[config.mk]
export PLATFORM = asap7
export DESIGN_NAME = act_grad_stream
export DESIGN_NICKNAME = d
export VERILOG_FILES = /design/src/rtl/act_grad_stream.sv
export SDC_FILE = /design/constraint.sdc
export NUM_CORES = 1
export LEC_CHECK = 0
export BUFFER_PORTS_ARGS = -buffer_cell BUFx4_ASAP7_75t_R
export CORE_MARGIN = 3
export CORE_UTILIZATION = 26
export CORNER = TC
export DETAILED_ROUTE_END_ITERATION = 16
export GPL_TIMING_DRIVEN = 0
export MAX_ROUTING_LAYER = M5
export PLACE_DENSITY = 0.45
export RECOVER_POWER = 50
export SLEW_MARGIN = 40
export SYNTH_ARGS = -nofsm -noshare
export SYNTH_HDL_FRONTEND = slang
export SYNTH_SLANG_ARGS = --single-unit
[constraint.sdc]
# times in ps, capacitances in fF
create_clock -name clk -period 1190 [get_ports clk]
set_input_delay 297.5 -clock clk [delete_from_list [all_inputs] [get_ports clk]]
set_output_delay 297.5 -clock clk [all_outputs]
set_load 5 [all_outputs]
[src/rtl/act_grad_stream.sv]
// act_grad_stream: streaming activation-gradient unit, grad = g * f'(x).
// Two register stages: S1 picks the derivative slope for the selected
// activation, S2 multiplies, floors back to the fixed-point format and
// saturates. Both stages advance together under a single stall signal.
module act_grad_stream #(
    parameter int DATA_W = 16,
    parameter int FRAC_W = 8,
    parameter int CNT_W  = 16
) (
    input  logic              clk,
    input  logic              rst,
    input  logic              in_valid,
    output logic              in_ready,
    input  logic [1:0]        in_func,
    input  logic [DATA_W-1:0] in_x,
    input  logic [DATA_W-1:0] in_a,
    input  logic [DATA_W-1:0] in_g,
    output logic              out_valid,
    input  logic              out_ready,
    output logic [DATA_W-1:0] out_grad,
    output logic              out_sat,
    output logic [CNT_W-1:0]  sat_count
);

    localparam int ONE = 1 << FRAC_W;
    localparam int PW  = 2 * DATA_W;

    // Slope values in the data format
    localparam logic signed [DATA_W-1:0] SLOPE_ONE  = DATA_W'(ONE);
    localparam logic signed [DATA_W-1:0] SLOPE_HALF = DATA_W'(ONE / 2);
    localparam logic signed [DATA_W-1:0] SLOPE_QTR  = DATA_W'(ONE / 4);

    // Segment boundaries, one bit wider so |x| of the most negative x fits
    localparam logic signed [DATA_W:0] B_QTR     = (DATA_W+1)'(ONE / 4);
    localparam logic signed [DATA_W:0] B_3QTR    = (DATA_W+1)'(3 * ONE / 4);
    localparam logic signed [DATA_W:0] B_SIG_POS = (DATA_W+1)'(2 * ONE);
    localparam logic signed [DATA_W:0] B_SIG_NEG = (DATA_W+1)'(-2 * ONE);

    // Clip limits expressed at product width
    localparam logic signed [PW-1:0] R_MAX = {{(DATA_W+1){1'b0}}, {(DATA_W-1){1'b1}}};
    localparam logic signed [PW-1:0] R_MIN = {{(DATA_W+1){1'b1}}, {(DATA_W-1){1'b0}}};
    localparam logic [DATA_W-1:0] OUT_MAX = {1'b0, {(DATA_W-1){1'b1}}};
    localparam logic [DATA_W-1:0] OUT_MIN = {1'b1, {(DATA_W-1){1'b0}}};

    logic                     advance;
    logic                     s1_valid_reg;
    logic signed [DATA_W-1:0] s1_slope_reg;
    logic signed [DATA_W-1:0] s1_g_reg;
    logic signed [DATA_W-1:0] slope_next;
    logic signed [DATA_W:0]   x_ext;
    logic signed [DATA_W:0]   x_abs;
    logic                     out_valid_reg;
    logic [DATA_W-1:0]        out_grad_reg;
    logic                     out_sat_reg;
    logic [DATA_W-1:0]        grad_next;
    logic                     sat_next;
    logic signed [PW-1:0]     prod;
    logic signed [PW-1:0]     prod_shr;
    logic [CNT_W-1:0]         sat_count_reg;

    // The whole pipe moves whenever the output register is free or draining
    assign advance  = !out_valid_reg || out_ready;
    assign in_ready = advance;

    // S1 slope selection; boundaries are compared on a sign-extended x
    always_comb begin
        x_ext      = {in_x[DATA_W-1], in_x};
        x_abs      = x_ext[DATA_W] ? -x_ext : x_ext;
        slope_next = SLOPE_ONE;
        case (in_func)
            2'b00: slope_next = (x_ext > 0) ? SLOPE_ONE : $signed(in_a);
            2'b01: slope_next = (x_ext >= B_SIG_NEG && x_ext <= B_SIG_POS) ? SLOPE_QTR : '0;
            2'b10: begin
                if (x_abs <= B_QTR)
                    slope_next = SLOPE_ONE;
                else if (x_abs < B_3QTR)
                    slope_next = SLOPE_HALF;
                else
                    slope_next = '0;
            end
            default: slope_next = SLOPE_ONE;
        endcase
    end

    // S1 register: slope, gradient and valid
    always_ff @(posedge clk) begin
        if (rst) begin
            s1_valid_reg <= 1'b0;
            s1_slope_reg <= '0;
            s1_g_reg     <= '0;
        end else if (advance) begin
            s1_valid_reg <= in_valid;
            s1_slope_reg <= slope_next;
            s1_g_reg     <= $signed(in_g);
        end
    end

    // S2 arithmetic: full product, floor shift, clip to the data range
    always_comb begin
        prod     = PW'(s1_g_reg) * PW'(s1_slope_reg);
        prod_shr = prod >>> FRAC_W;
        sat_next = 1'b0;
        if (prod_shr > R_MAX) begin
            grad_next = OUT_MAX;
            sat_next  = 1'b1;
        end else if (prod_shr < R_MIN) begin
            grad_next = OUT_MIN;
            sat_next  = 1'b1;
        end else begin
            grad_next = prod_shr[DATA_W-1:0];
        end
    end

    // S2 register: output beat, held while downstream stalls
    always_ff @(posedge clk) begin
        if (rst) begin
            out_valid_reg <= 1'b0;
            out_grad_reg  <= '0;
            out_sat_reg   <= 1'b0;
        end else if (advance) begin
            out_valid_reg <= s1_valid_reg;
            out_grad_reg  <= grad_next;
            out_sat_reg   <= sat_next;
        end
    end

    // Count clipped beats as they leave; stick at all-ones
    always_ff @(posedge clk) begin
        if (rst) begin
            sat_count_reg <= '0;
        end else if (out_valid_reg && out_ready && out_sat_reg && (sat_count_reg != '1)) begin
            sat_count_reg <= sat_count_reg + 1'b1;
        end
    end

    assign out_valid = out_valid_reg;
    assign out_grad  = out_grad_reg;
    assign out_sat   = out_sat_reg;
    assign sat_count = sat_count_reg;

endmodule

[asap7_excerpts/config.mk]
# From asap7/config.mk (excerpt)
# The design's config.mk overrides what is set with ?=.
export DONT_USE_CELLS          = *x1p*_ASAP7* *xp*_ASAP7*
export DONT_USE_CELLS          += SDF* ICG*
export IO_PLACER_H             ?= M4
export IO_PLACER_V             ?= M5
export PLACE_DENSITY ?= 0.60
export MIN_ROUTING_LAYER       ?= M2
export MIN_CLK_ROUTING_LAYER   ?= M4
export MAX_ROUTING_LAYER       ?= M7
[asap7_excerpts/tech.lef]
# From asap7/lef/asap7_tech_1x_201209.lef (excerpt)
LAYER M2
  TYPE ROUTING ;
  DIRECTION HORIZONTAL ;
  WIDTH 0.018 ;
  PITCH 0.045 0.036 ;
END M2
LAYER M3
  TYPE ROUTING ;
  DIRECTION VERTICAL ;
  PITCH 0.036 ;
  WIDTH 0.018 ;
END M3
LAYER M4
  TYPE ROUTING ;
  DIRECTION HORIZONTAL ;
  PITCH 0.048 ;
  WIDTH 0.024 ;
END M4
LAYER M5
  TYPE ROUTING ;
  DIRECTION VERTICAL ;
  PITCH 0.048 ;
  WIDTH 0.024 ;
END M5
LAYER M6
  TYPE ROUTING ;
  DIRECTION HORIZONTAL ;
  PITCH 0.064 ;
  WIDTH 0.032 ;
END M6
LAYER M7
  TYPE ROUTING ;
  DIRECTION VERTICAL ;
  PITCH 0.064 ;
  WIDTH 0.032 ;
  TYPE ROUTING ;
  DIRECTION VERTICAL ;
END M7
# From asap7/lef/asap7sc7p5t_28_R_1x_220121a.lef (excerpt)
SITE asap7sc7p5t
  CLASS CORE ;
  SIZE 0.054 BY 0.270 ;
END asap7sc7p5t
[asap7_excerpts/setRC.tcl]
# From asap7/setRC.tcl (excerpt)
# kohm/um and fF/um, for estimates until the routed wires are extracted.
set_layer_rc -layer M2 -resistance 4.62311E-02 -capacitance 1.84542E-01
set_layer_rc -layer M3 -resistance 3.63251E-02 -capacitance 1.53955E-01
set_layer_rc -layer M4 -resistance 2.03083E-02 -capacitance 1.89434E-01
set_layer_rc -layer M5 -resistance 1.93005E-02 -capacitance 1.71593E-01
set_layer_rc -layer M6 -resistance 1.18619E-02 -capacitance 1.76146E-01
set_layer_rc -layer M7 -resistance 1.25311E-02 -capacitance 1.47030E-01
set_wire_rc -signal -resistance 3.23151E-02 -capacitance 1.73323E-01
set_wire_rc -clock -resistance 5.13971E-02 -capacitance 1.44549E-01
[asap7_excerpts/cells.lib]
/* An excerpt, not the whole library; the values are those that the flow read. Cells: for some kinds
   of gate, the type with the most instances after synthesis. It also covers part of the worst setup
   path after synthesis. Delay tables are given for some arcs of that path, cut to the rows and
   columns near its slews and loads. Of an arc's conditions, only those that set its delay on the
   path are kept. The other tables are samples, cut to their first index points. Units and nominal
   conditions, the same in each file, are given once. Other cells, attributes and tables are
   omitted. */
/* asap7/lib/NLDM/asap7sc7p5t_AO_RVT_TT_nldm_211120.lib.gz */
library (asap7sc7p5t_AO_RVT_TT_nldm_211120) {
  delay_model : table_lookup;
  capacitive_load_unit (1,ff);
  leakage_power_unit : "1pW";
  time_unit : "1ps";
  voltage_unit : "1V";
  nom_temperature : 25;
  nom_voltage : 0.7;
  operating_conditions (PVT_0P7V_25C) {
    process : 1;
    temperature : 25;
    voltage : 0.7;
  }
  lu_table_template (delay_template_7x7_x1) {
    variable_1 : input_net_transition;
    variable_2 : total_output_net_capacitance;
  }
  cell (AO21x2_ASAP7_75t_R) {
    area : 0.10206;
    pin (Y) {
      direction : output;
      function : "(A1 * A2) + (B)";
      timing () {
        related_pin : "A2";
        timing_sense : positive_unate;
        timing_type : combinational;
        cell_rise (delay_template_7x7_x1) {
          index_1 ("5, 10, 20");
          index_2 ("2.88, 5.76");
          values ( \
            "23.9387, 30.2873", \
            "25.5125, 31.8689", \
            "28.5894, 34.9262" \
          );
        }
      }
    }
    pin (A1) {
      direction : input;
      capacitance : 0.556339;
    }
    pin (A2) {
      direction : input;
      capacitance : 0.5718;
    }
    pin (B) {
      direction : input;
      capacitance : 0.572446;
    }
  }
}
/* asap7/lib/NLDM/asap7sc7p5t_INVBUF_RVT_TT_nldm_220122.lib.gz */
library (asap7sc7p5t_INVBUF_RVT_TT_nldm_211120) {
  lu_table_template (delay_template_7x7_x1) {
    variable_1 : input_net_transition;
    variable_2 : total_output_net_capacitance;
  }
  cell (BUFx2_ASAP7_75t_R) {
    area : 0.0729;
    leakage_power () {
      value : 136.426;
    }
    pin (Y) {
      direction : output;
      function : "A";
      timing () {
        related_pin : "A";
        timing_sense : positive_unate;
        timing_type : combinational;
        cell_fall (delay_template_7x7_x1) {
          index_1 ("5, 10");
          index_2 ("2.88, 5.76, 11.52");
          values ( \
            "21.5177, 26.7805, 36.4587", \
            "23.2247, 28.4881, 38.1668" \
          );
        }
      }
    }
    pin (A) {
      direction : input;
      capacitance : 0.534279;
    }
  }
  cell (INVx1_ASAP7_75t_R) {
    area : 0.04374;
    leakage_power () {
      value : 51.1588;
    }
    pin (Y) {
      direction : output;
      function : "!A";
      timing () {
        related_pin : "A";
        timing_sense : negative_unate;
        timing_type : combinational;
        cell_rise (delay_template_7x7_x1) {
          index_1 ("10, 20, 40");
          index_2 ("11.52, 23.04");
          values ( \
            "51.4415, 96.774", \
            "55.0418, 100.506", \
            "62.513, 107.798" \
          );
        }
      }
    }
    pin (A) {
      direction : input;
      capacitance : 0.619928;
    }
  }
}
/* asap7/lib/NLDM/asap7sc7p5t_OA_RVT_TT_nldm_211120.lib.gz */
library (asap7sc7p5t_OA_RVT_TT_nldm_211120) {
  lu_table_template (delay_template_7x7_x1) {
    variable_1 : input_net_transition;
    variable_2 : total_output_net_capacitance;
  }
  cell (OA21x2_ASAP7_75t_R) {
    area : 0.10206;
    pin (Y) {
      direction : output;
      function : "(A1 * B) + (A2 * B)";
      timing () {
        related_pin : "B";
        timing_sense : positive_unate;
        timing_type : combinational;
        when : "(A1 * !A2)";
        cell_fall (delay_template_7x7_x1) {
          index_1 ("10, 20, 40, 80");
          index_2 ("1.44, 2.88, 5.76");
          values ( \
            "18.7101, 21.695, 26.8477", \
            "22.3075, 25.2924, 30.4652", \
            "28.3945, 31.4929, 36.7573", \
            "36.7889, 40.1235, 45.6043" \
          );
        }
      }
    }
    pin (A1) {
      direction : input;
      capacitance : 0.554684;
    }
    pin (A2) {
      direction : input;
      capacitance : 0.584891;
    }
    pin (B) {
      direction : input;
      capacitance : 0.572654;
    }
  }
}
/* asap7/lib/NLDM/asap7sc7p5t_SIMPLE_RVT_TT_nldm_211120.lib.gz */
library (asap7sc7p5t_SIMPLE_RVT_TT_nldm_211120) {
  lu_table_template (delay_template_7x7_x1) {
    variable_1 : input_net_transition;
    variable_2 : total_output_net_capacitance;
  }
  power_lut_template (power_template_7x7_x1) {
    variable_1 : input_transition_time;
    variable_2 : total_output_net_capacitance;
  }
  cell (AND4x1_ASAP7_75t_R) {
    area : 0.10206;
    pin (Y) {
      direction : output;
      function : "(A * B * C * D)";
      timing () {
        related_pin : "D";
        timing_sense : positive_unate;
        timing_type : combinational;
        cell_rise (delay_template_7x7_x1) {
          index_1 ("20, 40");
          index_2 ("0.72, 1.44");
          values ( \
            "32.0554, 36.2086", \
            "34.6562, 38.8643" \
          );
        }
      }
    }
    pin (A) {
      direction : input;
      capacitance : 0.59462;
    }
    pin (B) {
      direction : input;
      capacitance : 0.552521;
    }
    pin (C) {
      direction : input;
      capacitance : 0.549304;
    }
    pin (D) {
      direction : input;
      capacitance : 0.567779;
    }
  }
  cell (FAx1_ASAP7_75t_R) {
    area : 0.20412;
    leakage_power () {
      value : 212.189;
    }
    pin (CON) {
      direction : output;
      function : "(!A * !B) + (!A * !CI) + (!B * !CI)";
      internal_power () {
        related_pin : "CI";
        when : "(!A * B)";
        rise_power (power_template_7x7_x1) {
          index_1 ("5, 10");
          index_2 ("0.72, 1.44, 2.88");
          values ( \
            "0.210659, 0.211477, 0.212252", \
            "0.209169, 0.209889, 0.210842" \
          );
        }
      }
    }
    pin (SN) {
      direction : output;
      function : "(A * B * !CI) + (A * !B * CI) + (!A * B * CI) + (!A * !B * !CI)";
    }
    pin (A) {
      direction : input;
      capacitance : 1.82696;
    }
    pin (B) {
      direction : input;
      capacitance : 1.99671;
    }
    pin (CI) {
      direction : input;
      capacitance : 1.49446;
    }
  }
  cell (NOR2x1_ASAP7_75t_R) {
    area : 0.08748;
    leakage_power () {
      value : 82.0628;
    }
    pin (Y) {
      direction : output;
      function : "(!A * !B)";
    }
    pin (A) {
      direction : input;
      capacitance : 1.00136;
    }
    pin (B) {
      direction : input;
      capacitance : 1.01718;
    }
  }
  cell (OR2x2_ASAP7_75t_R) {
    area : 0.08748;
    pin (Y) {
      direction : output;
      function : "(A) + (B)";
      timing () {
        related_pin : "B";
        timing_sense : positive_unate;
        timing_type : combinational;
        cell_fall (delay_template_7x7_x1) {
          index_1 ("5, 10, 20");
          index_2 ("1.44, 2.88");
          values ( \
            "22.7402, 26.1801", \
            "24.0987, 27.5225", \
            "27.3217, 30.7461" \
          );
        }
      }
    }
    pin (A) {
      direction : input;
      capacitance : 0.506717;
    }
    pin (B) {
      direction : input;
      capacitance : 0.520764;
    }
  }
  cell (XNOR2x2_ASAP7_75t_R) {
    area : 0.16038;
    pin (Y) {
      direction : output;
      function : "(A * B) + (!A * !B)";
      timing () {
        related_pin : "B";
        timing_sense : negative_unate;
        timing_type : combinational;
        when : "!A";
        cell_rise (delay_template_7x7_x1) {
          index_1 ("10, 20, 40");
          index_2 ("1.44, 2.88");
          values ( \
            "29.7374, 33.0178", \
            "32.7222, 36.0274", \
            "37.669, 40.9712" \
          );
        }
      }
    }
    pin (A) {
      direction : input;
      capacitance : 0.972655;
    }
    pin (B) {
      direction : input;
      capacitance : 0.940348;
    }
  }
}
Use of the excerpt's cells after synthesis
{"cell_type": "INVx1", "count": 434, "area_um2": 18.983}
{"cell_type": "NOR2x1", "count": 267, "area_um2": 23.357}
{"cell_type": "FAx1", "count": 228, "area_um2": 46.539}
{"cell_type": "BUFx2", "count": 89, "area_um2": 6.488}
{"cell_type": "XNOR2x2", "count": 76, "area_um2": 12.189}
{"cell_type": "OA21x2", "count": 53, "area_um2": 5.409}
{"cell_type": "OR2x2", "count": 50, "area_um2": 4.374}
{"cell_type": "AND4x1", "count": 11, "area_um2": 1.123}
{"cell_type": "AO21x2", "count": 4, "area_um2": 0.408}
{"cell_type": "other types (33)", "count": 551, "area_um2": 75.072}
{"cell_type": "all cells", "count": 1763, "area_um2": 193.943}

Cell delays on the worst setup path before layout
OpenSTA, ideal clock, no wires.
{"block": "synth_path_start", "path_kind": "reg-to-reg", "launch_clock_arrival_ps": 0.0}
{"cell_type": "DFFHQNx1", "arc": "CLK to QN", "edges": "rise to fall", "input_transition_ps": 0.0, "load_cap_fF": 2.78, "cell_delay_ps": 56.6, "t_out_ps": 56.6}
{"cell_type": "BUFx3", "arc": "A to Y", "edges": "fall to fall", "input_transition_ps": 34.3, "load_cap_fF": 8.71, "cell_delay_ps": 36.0, "t_out_ps": 92.6}
{"cell_type": "XNOR2x2", "arc": "B to Y", "edges": "fall to rise", "input_transition_ps": 24.3, "load_cap_fF": 1.96, "cell_delay_ps": 35.0, "t_out_ps": 127.6}
{"cell_type": "XNOR2x2", "arc": "B to Y", "edges": "rise to fall", "input_transition_ps": 15.0, "load_cap_fF": 1.53, "cell_delay_ps": 37.2, "t_out_ps": 164.7}
{"cell_type": "OR2x2", "arc": "B to Y", "edges": "fall to fall", "input_transition_ps": 12.5, "load_cap_fF": 0.53, "cell_delay_ps": 22.7, "t_out_ps": 187.5}
{"cell_type": "BUFx2", "arc": "A to Y", "edges": "fall to fall", "input_transition_ps": 8.9, "load_cap_fF": 6.90, "cell_delay_ps": 30.0, "t_out_ps": 217.5}
{"cell_type": "OA21x2", "arc": "B to Y", "edges": "fall to fall", "input_transition_ps": 27.4, "load_cap_fF": 0.50, "cell_delay_ps": 22.6, "t_out_ps": 240.1}
{"cell_type": "OA22x2", "arc": "B1 to Y", "edges": "fall to fall", "input_transition_ps": 8.7, "load_cap_fF": 0.52, "cell_delay_ps": 24.7, "t_out_ps": 264.8}
{"cell_type": "OR2x2", "arc": "B to Y", "edges": "fall to fall", "input_transition_ps": 9.2, "load_cap_fF": 2.62, "cell_delay_ps": 26.7, "t_out_ps": 291.5}
{"cell_type": "INVx1", "arc": "A to Y", "edges": "fall to rise", "input_transition_ps": 15.3, "load_cap_fF": 11.98, "cell_delay_ps": 55.2, "t_out_ps": 346.7}
{"cell_type": "FAx1", "arc": "B to CON", "edges": "rise to fall", "input_transition_ps": 106.4, "load_cap_fF": 1.92, "cell_delay_ps": 48.9, "t_out_ps": 395.5}
{"cell_type": "FAx1", "arc": "CON to SN", "edges": "fall to rise", "input_transition_ps": 55.8, "load_cap_fF": 0.62, "cell_delay_ps": 23.6, "t_out_ps": 419.1}
{"cell_type": "[... 8 more ...]"}
{"cell_type": "OA21x2", "arc": "A2 to Y", "edges": "fall to fall", "input_transition_ps": 22.4, "load_cap_fF": 2.59, "cell_delay_ps": 31.8, "t_out_ps": 751.8}
{"cell_type": "MAJx2", "arc": "C to Y", "edges": "fall to fall", "input_transition_ps": 15.3, "load_cap_fF": 0.96, "cell_delay_ps": 29.1, "t_out_ps": 780.8}
{"cell_type": "MAJx2", "arc": "C to Y", "edges": "fall to fall", "input_transition_ps": 12.0, "load_cap_fF": 0.58, "cell_delay_ps": 27.2, "t_out_ps": 808.0}
{"cell_type": "OA21x2", "arc": "A2 to Y", "edges": "fall to fall", "input_transition_ps": 11.0, "load_cap_fF": 1.54, "cell_delay_ps": 25.7, "t_out_ps": 833.7}
{"cell_type": "AND2x2", "arc": "B to Y", "edges": "fall to fall", "input_transition_ps": 11.7, "load_cap_fF": 1.15, "cell_delay_ps": 20.7, "t_out_ps": 854.4}
{"cell_type": "NAND3x1", "arc": "C to Y", "edges": "fall to rise", "input_transition_ps": 9.2, "load_cap_fF": 0.99, "cell_delay_ps": 16.9, "t_out_ps": 871.3}
{"cell_type": "AND4x1", "arc": "D to Y", "edges": "rise to rise", "input_transition_ps": 21.5, "load_cap_fF": 0.47, "cell_delay_ps": 30.8, "t_out_ps": 902.0}
{"cell_type": "AND5x1", "arc": "D to Y", "edges": "rise to rise", "input_transition_ps": 12.5, "load_cap_fF": 0.57, "cell_delay_ps": 40.5, "t_out_ps": 942.5}
{"cell_type": "AO21x2", "arc": "A2 to Y", "edges": "rise to rise", "input_transition_ps": 15.5, "load_cap_fF": 3.32, "cell_delay_ps": 28.2, "t_out_ps": 970.7}
{"cell_type": "AND2x2", "arc": "B to Y", "edges": "rise to rise", "input_transition_ps": 19.9, "load_cap_fF": 2.07, "cell_delay_ps": 25.6, "t_out_ps": 996.3}
{"cell_type": "BUFx6f", "arc": "A to Y", "edges": "rise to rise", "input_transition_ps": 14.7, "load_cap_fF": 8.70, "cell_delay_ps": 22.5, "t_out_ps": 1018.9}
{"cell_type": "AOI221x1", "arc": "B1 to Y", "edges": "rise to fall", "input_transition_ps": 17.1, "load_cap_fF": 0.56, "cell_delay_ps": 15.8, "t_out_ps": 1034.7}
{"block": "synth_path_end", "t_arrival_ps": 1034.7, "t_required_ps": 1181.4, "slack_ps": 146.8}

==> out/qor.txt <==
GRT overflow = 0
filler-free cell count of the finished design = 2119
Commonest cells post-synth = INVx1, NOR2x1, FAx1, BUFx2, XNOR2x2
CP arrival = 1186 ps
Num CTS Buffers = 9
worst skew pair latency = 58 ps
Final Critical Period = 1142 ps
Total Power = 0.0002793 W
n_diodes = 0
Syn Nets = 2045
DRT iter0 DRCs = 261
Area Overhead vs Synth = 9.796%
Max clock buf depth = 2
Power Internal = 0.0001667 W
part of the power in registers = 0.285
most common cell in the netlist = INVx1
worst rel slew slack = 0.4875
post-synthesis sequential area ratio = 0.1007
Synth Cell Area = 193.9 um^2
Total Wirelength = 5118 um
Die H = 33.31 um
dpl cells = 2101
port buffer count = 86
final hold violations = 0
FP Rows = 100
main flop type after synthesis = DFFHQNx1
fmax = 875.3 MHz
hold crit path type = flip-flop to flip-flop
Root Buffer = BUFx8
Synth area leaders = FAx1, NOR2x1, DFFHQNx1
drt wl/cell = 2.415 um
max_cap viols = 0
worst hold slack = 56.15 ps
RSZ-0062 raised after global routing = false
Final Skew = 4.445 ps
cell repeated most along the worst path = FAx1
CTS tree = done
DP HPWL = 4434 um
Worst-Margin Slew = 164.0 ps
Setup crit start kind = flip-flop
gr usage total = 0.07271
Syn Inst Count = 1763
power per standard cell area = 1312 nW/um^2
P_leak = 205.1 nW
global-route wire length before repair = 7775 um
starting density of the core = 0.2634
Buf/Inv on CP = 5
switching portion of total power = 0.4025
clk sink count = 67
core area = 736.3 um^2
Final setup viols = 0
Mean Syn Cell Area = 0.1100 um^2
Slowest Stage Delay on Critical Path = 95 ps
die area = 1110 um^2
critical path class = flip-flop to flip-flop
Net Sw Power = 0.0001124 W
pin count of the biggest net entering global routing = 13
nets = 2145
Post-DRT Antenna Nets = 0
post-synth top area share = 0.2400
width of the die = 33.31 um
share of cells above drive strength 1 = 0.3164
Clk pin slew, worst setup/hold paths = 17 ps
Peak VDD IR = 0.5266 mV
async set-reset flop share out of synthesis = 0
DRC violations left = 0
cell taking the most area after synthesis = FAx1
drt via density = 6.505
outcome = finished clean
Clock power frac = 0.233
TNS Setup = 0 ps
Slew Viols, Final = 0
H-Tree Depth = 3
#FFs+latches synth = 67
TritonRoute pass-1 iters = 4
vias in the first global route = 13.25k
io pins = 89
hold_buf cts = 0
yosys warns = 1
Top delay family on crit path = adder cells
CP endpoint kind = flip-flop
vias post-DR = 13.79k
GPL Wtd Cong = 0.6320
crit path max-delay cell type = FAx1
Synth cell types = 42
CP max FO = 10
Comb pwr share = 0.482
Worst EP required = 1233 ps
Tcrit/Tclk final = 0.9601
==> cell families (layout without fill, tap and decap cells) <==
kind of cell / count (synthesis) / in the layout / synth area share
compound gates: 192 / 192 / 0.1175
xor+xnor: 134 / 134 / 0.1109
fa+ha+maj: 284 / 284 / 0.2779
buf+inv: 531 / 636 / 0.1363
flops: 67 / 67 / 0.1007
simple gates: 555 / 555 / 0.2567
==> power by group through the flow <==
stage,registers [W],clock network (W),logic [W]
after floorplan,0.0000813,0,0.000107
after global placement,0.0000819,0,0.000136
after detailed placement,0.0000819,0,0.000136
after CTS,0.0000797,0.0000664,0.000136
after global routing,0.0000798,0.0000686,0.000142
final,0.0000796,0.0000651,0.000135
==> worst reg2reg max path, stage by stage, from the launching register on <==
cell	delay, ps
DFFHQNx1	64
BUFx3	39
BUFx2	55
NOR2x1	31
FAx1	60
INVx1	22
FAx1	61
FAx1	85
FAx1	55
INVx1	23
FAx1	48
INVx1	21
FAx1	95
XOR2x2	61
NAND2x1	14
OA21x2	28
MAJx2	29
MAJx2	29
OA21x2	29
OR4x1	36
OA211x2	40
AO21x1	25
AO222x2	40
OR5x1	63
NAND2x1	36
OAI21x1	24
AOI211x1	19
==> final timing paths <==
| check | cells after the start | slack (ps) | to | from |
|---|---|---|---|---|
| setup reg to reg | 26 | 48 | out_grad[14] | s1_slope_reg[2] |
| hold reg to reg | 1 | 56 | out_valid | s1_valid_reg |
| setup / recovery | 26 | 48 | out_grad[14] | s1_slope_reg[2] |
| hold / removal | 1 | 56 | out_valid | s1_valid_reg |
==> placed cells by master (no fill, tap or decap), drive strengths merged, types with 4 or more instances in the layout <==
master,Yosys,layout
AOI211,5,5
XNOR2,77,77
OR4,19,19
AND3,40,40
NAND2,47,47
OR2,50,50
DFFHQN,67,67
XOR2,57,57
AO221,5,5
FA,228,228
NOR2,267,267
AND4,11,11
INV,434,437
NAND3,7,7
AO31,4,4
OAI21,12,12
BUF,97,198
AOI221,11,11
AO21,45,45
AND2,50,50
OA211,30,30
AOI21,11,11
MAJ,56,56
OA22,4,4
OA21,53,53
OR3,57,57
==> per-stage QoR <==
| step | cell area, um^2 | setup slack, ps | utilization |
|---|---|---|---|
| after floorplan | 193.9 | 146.8 | - |
| after global placement | 210.0 | 33.55 | 0.2853 |
| after detailed placement | 210.1 | 37.22 | 0.2854 |
| after CTS | 212.7 | 34.01 | 0.2889 |
| after global routing | 212.9 | 1.831 | 0.2892 |
| final | 212.9 | 47.51 | 0.2892 |
==> layer usage <==
| metal | up-vias | GRT usage | wire length (um) |
|---|---|---|---|
| M1 | 5029 | - | - |
| M2 | 8122 | 0.1228 | 1969 |
| M3 | 559 | 0.1234 | 2698 |
| M4 | 75 | 0.01382 | 371 |
| M5 | 0 | 0.008178 | 79 |
| M6 | 0 | - | 0 |
| M7 | - | - | 0 |
==> layout make-up <==
cell class              count  area [um^2]
flip-flops and latches     67        19.54
inverters                 434        19.00
well taps                 251        7.319
repair buffers             89        9.025
plain buffers              97        7.465
clock inverters             4       0.5686
fillers                  3640        523.3
clock buffers              12        2.056
multi-input cells        1165        148.0
==> what timing repair did <==
item / 4_1_cts / 5_1_grt
setup buffers: 0 / 2
resized for setup: 0 / 2
setup endpoints to repair: 0 / 16
No activity file was read; power rests on OpenSTA's default activity.
